==> src/rtl/function_3bit_sweep_ctrl.sv <==
// function_3bit_sweep_ctrl
// Built-in self-test sequencer for the 3-input function block f = x | (y & ~z).
// On an accepted start it drives {x,y,z} = 0..7 in ascending order, holds each
// vector for DWELL cycles, samples f on the last cycle of each dwell into a
// truth table (bit index {x,y,z}) and compares the table against EXPECTED.
//
// Optional feature macro: FN3_SWEEP_ERRCNT_EN adds o_err_count (popcount of
// table ^ EXPECTED). Without it the port and its logic are absent.
//
// Ports:
//   clk          rising-edge clock
//   rst_n        asynchronous active-low reset
//   i_start      sweep request, honoured in IDLE only
//   i_abort      synchronous cancel; beats a simultaneous start
//   i_f          function block output under test
//   o_x/o_y/o_z  registered stimulus to the function block
//   o_busy       high whenever the controller is not IDLE
//   o_done       one-cycle completion pulse
//   o_pass       table matched EXPECTED; valid from done until next start
//   o_table      captured truth table
//   o_err_count  number of mismatching table bits (macro-enabled only)
module function_3bit_sweep_ctrl #(
  parameter int unsigned DWELL    = 2,
  parameter logic [7:0]  EXPECTED = 8'hF4
) (
  input  logic       clk,
  input  logic       rst_n,
  input  logic       i_start,
  input  logic       i_abort,
  input  logic       i_f,
  output logic       o_x,
  output logic       o_y,
  output logic       o_z,
  output logic       o_busy,
  output logic       o_done,
  output logic       o_pass,
  output logic [7:0] o_table
`ifdef FN3_SWEEP_ERRCNT_EN
  ,
  output logic [3:0] o_err_count
`endif
);

  localparam logic [7:0] DWELL_M1 = 8'(DWELL - 1);

  typedef enum logic [1:0] {
    IDLE = 2'd0,
    RUN  = 2'd1,
    DONE = 2'd2
  } state_t;

  state_t     r_state;
  state_t     w_state_nx;
  logic [2:0] r_idx;
  logic [7:0] r_cnt;
  logic [2:0] r_xyz;
  logic [7:0] r_table;
  logic       r_pass;

  logic       w_start_ok;
  logic       w_last;
  logic       w_clear;
  logic       w_final;
  logic [7:0] w_table_fin;

  assign w_start_ok = i_start & ~i_abort;
  assign w_last     = (r_cnt == DWELL_M1);
  // Clear results on an accepted start, or on abort anywhere outside IDLE.
  assign w_clear    = ((r_state == IDLE) & w_start_ok) | ((r_state != IDLE) & i_abort);
  // Last sample of the sweep: this edge moves RUN -> DONE.
  assign w_final    = (r_state == RUN) & ~i_abort & w_last & (r_idx == 3'd7);

  // Table including the sample being taken this cycle, so the verdict
  // computed on the RUN->DONE edge already covers the final vector.
  always_comb begin
    w_table_fin        = r_table;
    w_table_fin[r_idx] = i_f;
  end

  always_ff @(posedge clk or negedge rst_n) begin
    if (!rst_n) r_state <= IDLE;
    else        r_state <= w_state_nx;
  end

  always_comb begin
    w_state_nx = r_state;
    case (r_state)
      IDLE:    if (w_start_ok) w_state_nx = RUN;
      RUN: begin
        if (i_abort)                      w_state_nx = IDLE;
        else if (w_last && r_idx == 3'd7) w_state_nx = DONE;
      end
      DONE:    w_state_nx = IDLE;
      default: w_state_nx = IDLE;
    endcase
  end

  // pass is registered on entry to DONE rather than during DONE so that it
  // is already valid in the cycle done is high.
  always_ff @(posedge clk or negedge rst_n) begin
    if (!rst_n) begin
      r_idx   <= '0;
      r_cnt   <= '0;
      r_xyz   <= '0;
      r_table <= '0;
      r_pass  <= 1'b0;
    end else if (w_clear) begin
      r_idx   <= '0;
      r_cnt   <= '0;
      r_xyz   <= '0;
      r_table <= '0;
      r_pass  <= 1'b0;
    end else begin
      case (r_state)
        RUN: begin
          if (w_last) begin
            r_table <= w_table_fin;
            r_cnt   <= '0;
            if (r_idx == 3'd7) begin
              r_pass <= (w_table_fin == EXPECTED);
            end else begin
              r_idx <= r_idx + 3'd1;
              r_xyz <= r_idx + 3'd1;
            end
          end else begin
            r_cnt <= r_cnt + 8'd1;
          end
        end
        DONE: begin
          r_xyz <= '0;
          r_idx <= '0;
        end
        default: ;
      endcase
    end
  end

`ifdef FN3_SWEEP_ERRCNT_EN
  logic [3:0] r_err_count;

  function automatic logic [3:0] popcnt8(input logic [7:0] v);
    logic [3:0] c;
    c = '0;
    for (int unsigned i = 0; i < 8; i++) c = c + 4'(v[i]);
    return c;
  endfunction

  always_ff @(posedge clk or negedge rst_n) begin
    if (!rst_n)       r_err_count <= '0;
    else if (w_clear) r_err_count <= '0;
    else if (w_final) r_err_count <= popcnt8(w_table_fin ^ EXPECTED);
  end

  assign o_err_count = r_err_count;
`endif

  assign {o_x, o_y, o_z} = r_xyz;
  assign o_busy          = (r_state != IDLE);
  assign o_done          = (r_state == DONE);
  assign o_pass          = r_pass;
  assign o_table         = r_table;

endmodule

==> config.mk <==
export PLATFORM = asap7
export DESIGN_NAME = function_3bit_sweep_ctrl
export DESIGN_NICKNAME = d
export VERILOG_FILES = /design/src/rtl/function_3bit_sweep_ctrl.sv
export SDC_FILE = /design/constraint.sdc
export NUM_CORES = 1
export LEC_CHECK = 0
export ABC_AREA = 1
export BUFFER_PORTS_ARGS = -buffer_cell BUFx4_ASAP7_75t_R
export CORE_AREA = 2 2 8.8 9
export CORNER = BC
export CTS_CLUSTER_SIZE = 30
export DETAILED_ROUTE_END_ITERATION = 10
export DIE_AREA = 0 0 10.8 11
export PLACE_DENSITY = 0.66
export SLEW_MARGIN = 20
export SYNTH_ARGS = -nofsm -noshare
export SYNTH_HDL_FRONTEND = slang
export SYNTH_SLANG_ARGS = --single-unit
==> constraint.sdc <==
# times in ps, capacitances in fF
create_clock -name clk -period 280 [get_ports clk]
set_input_delay 56 -clock clk [delete_from_list [all_inputs] [get_ports clk]]
set_output_delay 56 -clock clk [all_outputs]
set_load 2 [all_outputs]
==> results of run 1 <==
final cells by class:
cell class | instances | area, µm²
multi-input combinational | 108 | 11.5
sequential | 22 | 8.34
clock buffer | 4 | 0.394
inverter | 36 | 1.63
tie | 22 | 0.962
fill | 257 | 19.0
timing repair buffer | 19 | 1.92
tap | 50 | 1.46
flip-flops by register name (all words and copies together), names as in the netlist:
signal,count
r_state,2
o_table,8
r_cnt,8
r_xyz,3
o_pass,1
final timing paths:
| kind | start | endpoint | cells after the start |
|---|---|---|---|
| worst min register to register | o_table[4]$_DFFE_PN0P_ | o_table[4]$_DFFE_PN0P_ | 1 |
| max in group asynchronous | rst_n | o_table[6]$_DFFE_PN0P_ | 1 |
| min in group clk | o_table[4]$_DFFE_PN0P_ | o_table[4]$_DFFE_PN0P_ | 1 |
| worst min-delay path | rst_n | o_table[5]$_DFFE_PN0P_ | 1 |
| worst max-delay path | r_xyz[2]$_DFFE_PN0P_ | o_x | 3 |
| worst max register to register | r_state[1]$_DFFE_PN0P_ | o_table[2]$_DFFE_PN0P_ | 6 |
power by group:
part	internal, mW	switching [mW]
logic	0.0383	0.0782
registers	0.0856	0.0153
clock network	0.0307	0.0363
worst reg2reg max path, stage delays in order, from the launching register on:
cell and delay (ps):
DFFASRHQNx1 58, INVx1 17, NOR2x1 23, INVx2 24
NOR2x1 32, NAND2x1 44, OAI22x1 20
layer usage:
metal	GRT usage [%]	up-vias	wire [µm]
M1	-	596	-
M2	9.74	866	159
M3	9.77	58	225
M4	1.22	15	23
M5	1.13	0	10
M6	0	0	0
M7	0	-	0
logic make-up after synthesis:
kind of cell	synth area share (%)
compound gates	22.0
simple gates	30.7
flops	38.3
buf+inv	8.83
other cells	0.201
layout by cell type (no fill, tap or decap), drive strengths merged:
| cell type | n |
|---|---|
| DFFASRHQN | 22 |
| NOR3 | 4 |
| TIEHI | 22 |
| OA21 | 3 |
| AOI211 | 1 |
| AO32 | 1 |
| OAI21 | 19 |
| NAND3 | 5 |
| OAI22 | 7 |
| AOI21 | 6 |
| NAND2 | 25 |
| BUF | 23 |
| OR2 | 1 |
| AND2 | 7 |
| AND3 | 4 |
| AO21 | 3 |
| INV | 36 |
| AND4 | 2 |
| NOR2 | 20 |
==> reports/results.tsv, run 1 <==
stage	metric	value	unit
sta	period utilization	83.1	%
layout	final net count	217	
drt	antenna-violating nets left	0	
global_route	first-pass GRT wire length	700	µm
drt	Vias	1535	
worst_setup_path	Largest delay share family, worst path	buffers and inverters	
synthesis	Commonest cells post-synth	INVx1 (33), NAND2x1 (25), DFFASRHQNx1 (22)	
layout	fin area	26.2	µm²
die	Initial Utilization	48.2	%
worst_setup_path	crit-path cells	BUFx3, INVx1, BUFx4	
worst_setup_path	reg-to-reg slack, setup	56	ps
sta	worst-margin pin slew	77.9	ps
die	Core ar.	45.2	µm²
layout	Non-Filler Instances	261	
synthesis	flops & latches, synth	22	
synthesis	Yosys top cell area share	38.3	%
worst_setup_path	max incr delay on CP	42	ps
clock_network	Setup Buffers After CTS	0	
worst_setup_path	crit end category	primary output	
die	Die X	10.8	µm
synthesis	top post-synthesis cells by area	DFFASRHQNx1 (38%), OAI21x1 (10%), NAND2x1 (10%), NOR2x1 (8.0%), INVx1 (6.6%)	
clock_network	clock tree sinks	22	
sta	Setup Skew	2.95	ps
drt	final WL	417	µm
power_and_ir_drop	power per cell area	10900	nW/µm²
worst_setup_path	Critical Path AT	177	ps
synthesis	sequential area share after synthesis	38.3	%
sta	crit path time final	233	ps
status	status	finished clean	
placement	placed insts	257	
synthesis	count leader, synth	INVx1	
synthesis	Yosys cell types	22	
placement	Final HPWL DP	343	µm
die	die area	119	µm²
sta	RSZ-0062 raised after global routing	false	
drt	drc violations	0	
sta	Fin. Hold Viols	0	
sta	Slew Viols, Final	0	
sta	final worst setup slack	47.4	ps
clock_network	CTS Root Cell	BUFx2	
power_and_ir_drop	maximum vdd drop	0.00234	V
clock_network	hold_buf cts	0	
synthesis	cell taking the most area after synthesis	DFFASRHQNx1	
clock_network	Clock Path Buffers	2	
clock_network	H-tree depth	1	
layout	Layout Utilization	58.0	%
clock_network	Clk Latency, worst-skew pair	35	ps
clock_network	post_cts resized	0	
sta	Rel. slew slack	75.6	%
placement	Buffers on Ports	18	
worst_setup_path	critical path data required time	224	ps
drt	DRT iter0 DRCs	32	
hold_path	Hold Crit Class	primary input to asynchronous set/reset pin	
clock_network	CTS tree	done	
die	I/O pin count	19	
synthesis	synth warn	1	
drt	drt pass-1 iters	2	
power_and_ir_drop	Leakage Power	12.7	nW
global_route	Total Routing Usage GR	4.55	%
global_route	aggregate global routing overflow	0	
synthesis	Mapped Area	21.8	µm²
layout	ratio of cells with drive above 1 in the final layout	17.5	%
layout	Area growth, synth to finish	20.2	%
sta	Worst Hold Slack	19.8	ps
worst_setup_path	CP max stage cell	DFFASRHQNx1	
placement	RD Place Congestion	0.535	
sta	Max Clk Rate	4.30	GHz
worst_setup_path	Worst Setup Path Type	flop to primary output	
synthesis	Post-synth ARST share	100	%
layout	Antenna Cells	0	
sta	setup tns final	0	ps
synthesis	cell count after synthesis	171	
placement	cell area after placement	25.8	µm²
clock_network	CTS clk-pin slew, worst paths	28	ps
synthesis	syn avg cell area	0.127	µm²
sta	Final Setup Violations	0	
placement	worst slack, placed	51.3	ps
job	MaxCap Viol Count	0	
power_and_ir_drop	power consumption	0.285	mW
worst_setup_path	Worst Path Buf+Inv	3	
die	die height	11	µm
synthesis	Synth Flop Type	DFFASRHQNx1	
global_route	largest net degree at the start of global routing	23	
worst_setup_path	nature of the critical path startpoint	flop	
clock_network	TritonCTS Buffers	3	
worst_setup_path	Critical Path Fanout Max	11	
global_route	vias in the first global route	1494	
drt	vias per cell	5.88	
die	Rows	25	
drt	wire per inst	1.60	µm
(Power assumes the default switching activity.)
==> run 2, diff against run 1 <==
--- a/config.mk
+++ b/config.mk
@@ -5,14 +5,14 @@
 export SDC_FILE = /design/constraint.sdc
 export NUM_CORES = 1
 export LEC_CHECK = 0
-export ABC_AREA = 1
+export ABC_AREA = 0
 export BUFFER_PORTS_ARGS = -buffer_cell BUFx4_ASAP7_75t_R
-export CORE_AREA = 2 2 8.8 9
+export CORE_AREA = 2 2 8.5 8.7
 export CORNER = BC
 export CTS_CLUSTER_SIZE = 30
 export DETAILED_ROUTE_END_ITERATION = 10
-export DIE_AREA = 0 0 10.8 11
-export PLACE_DENSITY = 0.66
+export DIE_AREA = 0 0 10.5 10.7
+export PLACE_DENSITY = 0.7
 export SLEW_MARGIN = 20
 export SYNTH_ARGS = -nofsm -noshare
 export SYNTH_HDL_FRONTEND = slang
==> constraint.sdc (replaced) <==
# times in ps, capacitances in fF
create_clock -name clk -period 190 [get_ports clk]
set_input_delay 38 -clock clk [delete_from_list [all_inputs] [get_ports clk]]
set_output_delay 38 -clock clk [all_outputs]
set_load 2 [all_outputs]
==> reports/results.tsv, run 2 <==
stage	metric	value	unit
status	status	finished clean	
synthesis	post-synthesis compound-gate area fraction	21.0	%
die	Initial Utilization	48.7	%
synthesis	syn avg cell area	0.146	µm²
hold_path	Hold Crit Class	primary input to asynchronous set/reset pin	
die	die area	112	µm²
synthesis	Adder-Cell Fraction of Synth Area	0	%
die	die height	10.7	µm
layout	ratio of cells with drive above 1 in the final layout	36.2	%
sta	Fin. Hold Viols	0	
clock_network	clock tree sinks	22	
worst_setup_path	max incr delay on CP	53	ps
synthesis	top post-synthesis cells by area	DFFASRHQNx1 (41%), AND3x1 (5.2%), NAND2x1 (3.5%), INVx1 (3.2%), AO21x1 (3.0%)	
power_and_ir_drop	power per cell area	12000	nW/µm²
synthesis	flops & latches, synth	22	
clock_network	H-tree depth	1	
die	Rows	24	
synthesis	Mapped Area	20.3	µm²
synthesis	combinational family with the most area after synthesis	simple AND/OR/NAND/NOR gates	
synthesis	simple-gate share of the synthesized area	27.7	%
clock_network	Clk Latency, worst-skew pair	36	ps
sta	RSZ-0062 raised after global routing	false	
synthesis	Commonest cells post-synth	DFFASRHQNx1 (22), INVx1 (15), AND3x1 (12)	
die	I/O pin count	19	
worst_setup_path	crit end category	flop	
drt	DRT iter0 DRCs	31	
clock_network	CTS Root Cell	BUFx2	
die	Die X	10.5	µm
power_and_ir_drop	Leakage Power	14.8	nW
sta	Final Setup Violations	0	
synthesis	synth warn	1	
sta	setup tns final	0	ps
drt	vias per cell	6.27	
power_and_ir_drop	P_sw	0.120	mW
layout	Layout Utilization	63.1	%
power_and_ir_drop	Gate power share	32.4	%
global_route	vias in the first global route	1421	
power_and_ir_drop	Internal	0.196	mW
clock_network	Clock Path Buffers	2	
sta	period utilization	97.0	%
placement	Buffers on Ports	18	
layout	most frequent cells in the layout	DFFASRHQNx1 (22), TIEHIx1 (22), BUFx3 (19)	
synthesis	count leader, synth	DFFASRHQNx1	
placement	Final HPWL DP	336	µm
worst_setup_path	Critical Path AT	210	ps
layout	Area growth, synth to finish	29.6	%
synthesis	Post-synth ARST share	100	%
worst_setup_path	Critical Path Fanout Max	4	
layout	final net count	202	
synthesis	Yosys cell types	39	
synthesis	cell count after synthesis	139	
global_route	aggregate global routing overflow	0	
clock_network	hold_buf cts	0	
worst_setup_path	nature of the critical path startpoint	flop	
power_and_ir_drop	sequential group share of total power	35.7	%
drt	drt pass-1 iters	2	
power_and_ir_drop	maximum vdd drop	0.00397	V
synthesis	XOR/XNOR share of the synthesized area	2.37	%
synthesis	sequential area share after synthesis	41.2	%
worst_setup_path	CP max stage cell	DFFASRHQNx1	
synthesis	Synth Flop Type	DFFASRHQNx1	
job	MaxCap Viol Count	0	
sta	Rel. slew slack	83.9	%
sta	Setup Skew	3.38	ps
layout	Antenna Cells	0	
placement	RD Place Congestion	0.515	
power_and_ir_drop	Sw Share	37.9	%
clock_network	TritonCTS Buffers	3	
drt	Vias	1531	
die	Core ar.	41.6	µm²
sta	worst-margin pin slew	51.4	ps
sta	Max Clk Rate	5.43	GHz
clock_network	CTS clk-pin slew, worst paths	30	ps
worst_setup_path	crit-path cells	OR5x1, OR5x1, XOR2x2, AND2x2	
worst_setup_path	Worst Setup Path Type	flop to flop	
drt	antenna-violating nets left	0	
synthesis	cell taking the most area after synthesis	DFFASRHQNx1	
worst_setup_path	Crit path top cell by count	OR5x1	
power_and_ir_drop	power consumption	0.316	mW
global_route	largest net degree at the start of global routing	23	
synthesis	Yosys top cell area share	41.2	%
worst_setup_path	critical path data required time	216	ps
global_route	first-pass GRT wire length	677	µm
worst_setup_path	reg-to-reg slack, setup	6	ps
drt	final WL	419	µm
sta	Slew Viols, Final	0	
sta	crit path time final	184	ps
global_route	Total Routing Usage GR	4.65	%
power_and_ir_drop	clock share of power	31.9	%
drt	wire per inst	1.72	µm
clock_network	CTS tree	done	
drt	drc violations	0	
[run 2: path summary, 6_finish.rpt]
path	startpoint	to	cells after the start
worst min register to register	o_table[3]$_DFFE_PN0P_	o_table[3]$_DFFE_PN0P_	1
worst max register to register	r_cnt[2]$_DFFE_PN0P_	r_cnt[7]$_DFFE_PN0P_	4
min in group clk	i_abort	r_state[1]$_DFFE_PN0P_	2
worst max-delay path	r_cnt[2]$_DFFE_PN0P_	r_cnt[7]$_DFFE_PN0P_	4
worst min-delay path	rst_n	o_table[6]$_DFFE_PN0P_	1
max in group asynchronous	rst_n	o_table[7]$_DFFE_PN0P_	1
[run 2: cell families after synthesis]
logic type | after synthesis
flip-flops | 22
AO/OA/AOI/OAI | 32
XOR/XNOR | 3
other | 1
AND/OR/NAND/NOR | 56
buffers and inverters | 25
[run 2: final cells by class]
cell class / count / area, µm²
inverters: 18 / 0.831
clock buffers: 4 / 0.394
flip-flops and latches: 22 / 8.34
fillers: 217 / 15.4
well taps: 48 / 1.40
tie cells: 22 / 0.962
repair buffers: 39 / 3.79
multi-input cells: 91 / 10.5
[run 2: worst max-delay path, delay by kind of cell (launching register included)]
family | cells | cell delay (ps)
xor+xnor | 1 | 26
flops | 1 | 53
simple gates | 3 | 94
[run 2: timing repair]
action	4_1_cts	5_1_grt
hold endpoints to repair	0	0
setup endpoints to repair	0	3
setup buffers	0	5
resized for setup	0	2
[run 2: metal layers]
| layer | wire length, µm | share of wire, % | GRT usage [%] |
|---|---|---|---|
| M2 | 152 | 36 | 9.32 |
| M3 | 236 | 56 | 10.5 |
| M4 | 22 | 5.3 | 1.18 |
| M6 | 0 | 0 | 0 |
| M7 | 0 | 0 | 0 |
| M5 | 8 | 1.9 | 1.24 |
[run 2: stage by stage]
step	worst slack [ps]	hold WS, ps	std cells	area, µm²
4_1_cts	1.32	3.95	239	25.6
3_5_place_dp	4.44	38.8	235	25.2
5_1_grt	0.897	1.23	244	26.3
2_1_floorplan	-0.717	21.1	160	21.2
3_3_place_gp	6.90	38.6	235	25.2
6_report	5.77	1.75	244	26.3
[run 2: power groups by stage]
stage	Sequential (mW)	Combinational [mW]	Clock (mW)
6_report	0.113	0.102	0.101
2_1_floorplan	0.116	0.0716	0
3_5_place_dp	0.119	0.0941	0
3_3_place_gp	0.119	0.0931	0
4_1_cts	0.116	0.0942	0.101
5_1_grt	0.113	0.107	0.107
==> run 3, diff against run 2 <==
--- a/config.mk
+++ b/config.mk
@@ -7,12 +7,13 @@
 export LEC_CHECK = 0
 export ABC_AREA = 0
 export BUFFER_PORTS_ARGS = -buffer_cell BUFx4_ASAP7_75t_R
+export CAP_MARGIN = 20
 export CORE_AREA = 2 2 8.5 8.7
 export CORNER = BC
 export CTS_CLUSTER_SIZE = 30
 export DETAILED_ROUTE_END_ITERATION = 10
 export DIE_AREA = 0 0 10.5 10.7
-export PLACE_DENSITY = 0.7
+export PLACE_DENSITY = 0.67
 export SLEW_MARGIN = 20
 export SYNTH_ARGS = -nofsm -noshare
 export SYNTH_HDL_FRONTEND = slang
==> constraint.sdc (replaced) <==
# times in ps, capacitances in fF
create_clock -name clk -period 207 [get_ports clk]
set_input_delay 41.4 -clock clk [delete_from_list [all_inputs] [get_ports clk]]
set_output_delay 41.4 -clock clk [all_outputs]
set_load 2 [all_outputs]
==> reports/results.tsv, run 3 (synthesized netlist as in run 2, its figures left out) <==
stage	metric	value	unit
die	Rows	24	
global_route	largest net degree at the start of global routing	23	
die	Initial Utilization	48.7	%
layout	Area growth, synth to finish	23.3	%
global_route	Total Routing Usage GR	4.51	%
worst_setup_path	crit-path cells	OR5x1, OR5x1, XOR2x2, AND2x2	
die	Die X	10.5	µm
worst_setup_path	worst flop-to-flop path endpoint	r_cnt[7]$_DFFE_PN0P_	
worst_setup_path	worst setup path start	r_cnt[0]$_DFFE_PN0P_	
global_route	first-pass GRT wire length	661	µm
die	I/O pin count	19	
clock_network	TritonCTS Buffers	3	
worst_setup_path	crit end category	flop	
die	Core ar.	41.6	µm²
drt	drc violations	0	
drt	Vias	1519	
layout	Antenna Cells	0	
worst_setup_path	Critical Path AT	221	ps
sta	Rel. slew slack	83.7	%
layout	most frequent cells in the layout	DFFASRHQNx1 (22), TIEHIx1 (22), BUFx4 (18)	
sta	period utilization	95.5	%
layout	Non-Filler Instances	233	
power_and_ir_drop	Leakage Power	13.0	nW
sta	worst-margin pin slew	52.2	ps
worst_setup_path	Critical Path Fanout Max	5	
drt	wire length on M2	154	µm
drt	Detail Route M4 WL	29	µm
placement	RD Place Congestion	0.508	
worst_setup_path	R2R Path Start	r_cnt[0]$_DFFE_PN0P_	
drt	vias per cell	6.52	
sta	setup tns final	0	ps
worst_setup_path	Crit path top cell by count	OR5x1	
die	die area	112	µm²
worst_setup_path	crit path to	r_cnt[7]$_DFFE_PN0P_	
drt	wire per inst	1.77	µm
sta	Setup Skew	2.87	ps
clock_network	CTS tree	done	
drt	drt pass-1 iters	2	
worst_setup_path	Worst Setup Path Type	flop to flop	
layout	final net count	191	
layout	ratio of cells with drive above 1 in the final layout	31.4	%
drt	final WL	412	µm
clock_network	CTS clk-pin slew, worst paths	28	ps
worst_setup_path	CP max stage cell	DFFASRHQNx1	
sta	crit path time final	198	ps
worst_setup_path	R2R depth	4	
power_and_ir_drop	maximum vdd drop	0.00257	V
clock_network	post_cts resized	0	
layout	filler instances	238	
layout	fin area	25.0	µm²
job	MaxCap Viol Count	0	
placement	Buffers on Ports	18	
worst_setup_path	critical path data required time	231	ps
drt	DRT iter0 DRCs	19	
sta	final worst setup slack	9.24	ps
die	die height	10.7	µm
clock_network	Clock Path Buffers	2	
drt	antenna-violating nets left	0	
placement	cell area after placement	24.6	µm²
placement	placed insts	229	
placement	worst slack, placed	15.1	ps
clock_network	Setup Buffers After CTS	0	
status	status	finished clean	
clock_network	CTS Root Cell	BUFx2	
global_route	aggregate global routing overflow	0	
global_route	vias in the first global route	1380	
clock_network	Clk Latency, worst-skew pair	36	ps
placement	Final HPWL DP	326	µm
worst_setup_path	nature of the critical path startpoint	flop	
sta	RSZ-0062 raised after global routing	false	
worst_setup_path	max incr delay on CP	58	ps
sta	Slew Viols, Final	0	
hold_path	Hold Crit Class	primary input to asynchronous set/reset pin	
sta	Max Clk Rate	5.06	GHz
sta	Final Setup Violations	0	
worst_setup_path	reg-to-reg slack, setup	9	ps
clock_network	hold_buf cts	0	
clock_network	clock tree sinks	22	
drt	M3 WL	218	µm
clock_network	H-tree depth	1	
power_and_ir_drop	power per cell area	11100	nW/µm²
sta	Fin. Hold Viols	0	
==> run 3: worst min path at each step <==
stage	from	end	cells after the start
finish	rst_n	r_xyz[0]$_DFFE_PN0P_	1
global route	rst_n	r_xyz[0]$_DFFE_PN0P_	1
CTS	rst_n	r_xyz[0]$_DFFE_PN0P_	1
detailed placement	o_table[3]$_DFFE_PN0P_	o_table[3]$_DFFE_PN0P_	1
global placement	o_table[5]$_DFFE_PN0P_	o_table[5]$_DFFE_PN0P_	1
floorplan	rst_n	o_pass$_DFFE_PN0P_	0
==> run 3: per-layer routing <==
layer  vias up  track usage, %  part of all wire (%)
M6           0               0                     0
M3          85            9.65                    53
M7           -               0                     0
M1         565               -                     -
M4          15            1.36                   7.0
M2         854            9.45                    37
M5           0            1.24                   2.4
==> run 3: cell type report <==
| class | count | area (µm²) | area share, % |
|---|---|---|---|
| multi-input cells | 91 | 10.4 | 41.4 |
| flip-flops and latches | 22 | 8.34 | 33.4 |
| repair buffers | 28 | 2.71 | 10.9 |
| well taps | 48 | 1.40 | 5.60 |
| tie cells | 22 | 0.962 | 3.85 |
| inverters | 18 | 0.831 | 3.33 |
| clock buffers | 4 | 0.394 | 1.58 |
==> run 3: per-stage QoR <==
step           power [mW]  util [%]  hold slack, ps
4_1_cts             0.278      60.0            8.37
3_5_place_dp        0.189      59.1            38.4
6_report            0.278      60.0            7.05
5_1_grt             0.287      60.0            7.51
2_1_floorplan       0.173         -            24.5
3_3_place_gp        0.188      59.1            38.5
==> run 3: critical path, delay by kind of cell, from the launching register on <==
family,cells,cell delay [ps]
AND/OR/NAND/NOR,3,101
flip-flops,1,58
XOR/XNOR,1,27
==> run 3: where the power goes <==
group	total (mW)	internal (mW)	leakage [nW]	switching, mW
registers	0.105	0.0987	2.22	0.00656
clock network	0.0921	0.0416	0.283	0.0505
logic	0.0810	0.0317	10.5	0.0493
total	0.278	0.172	13.0	0.106
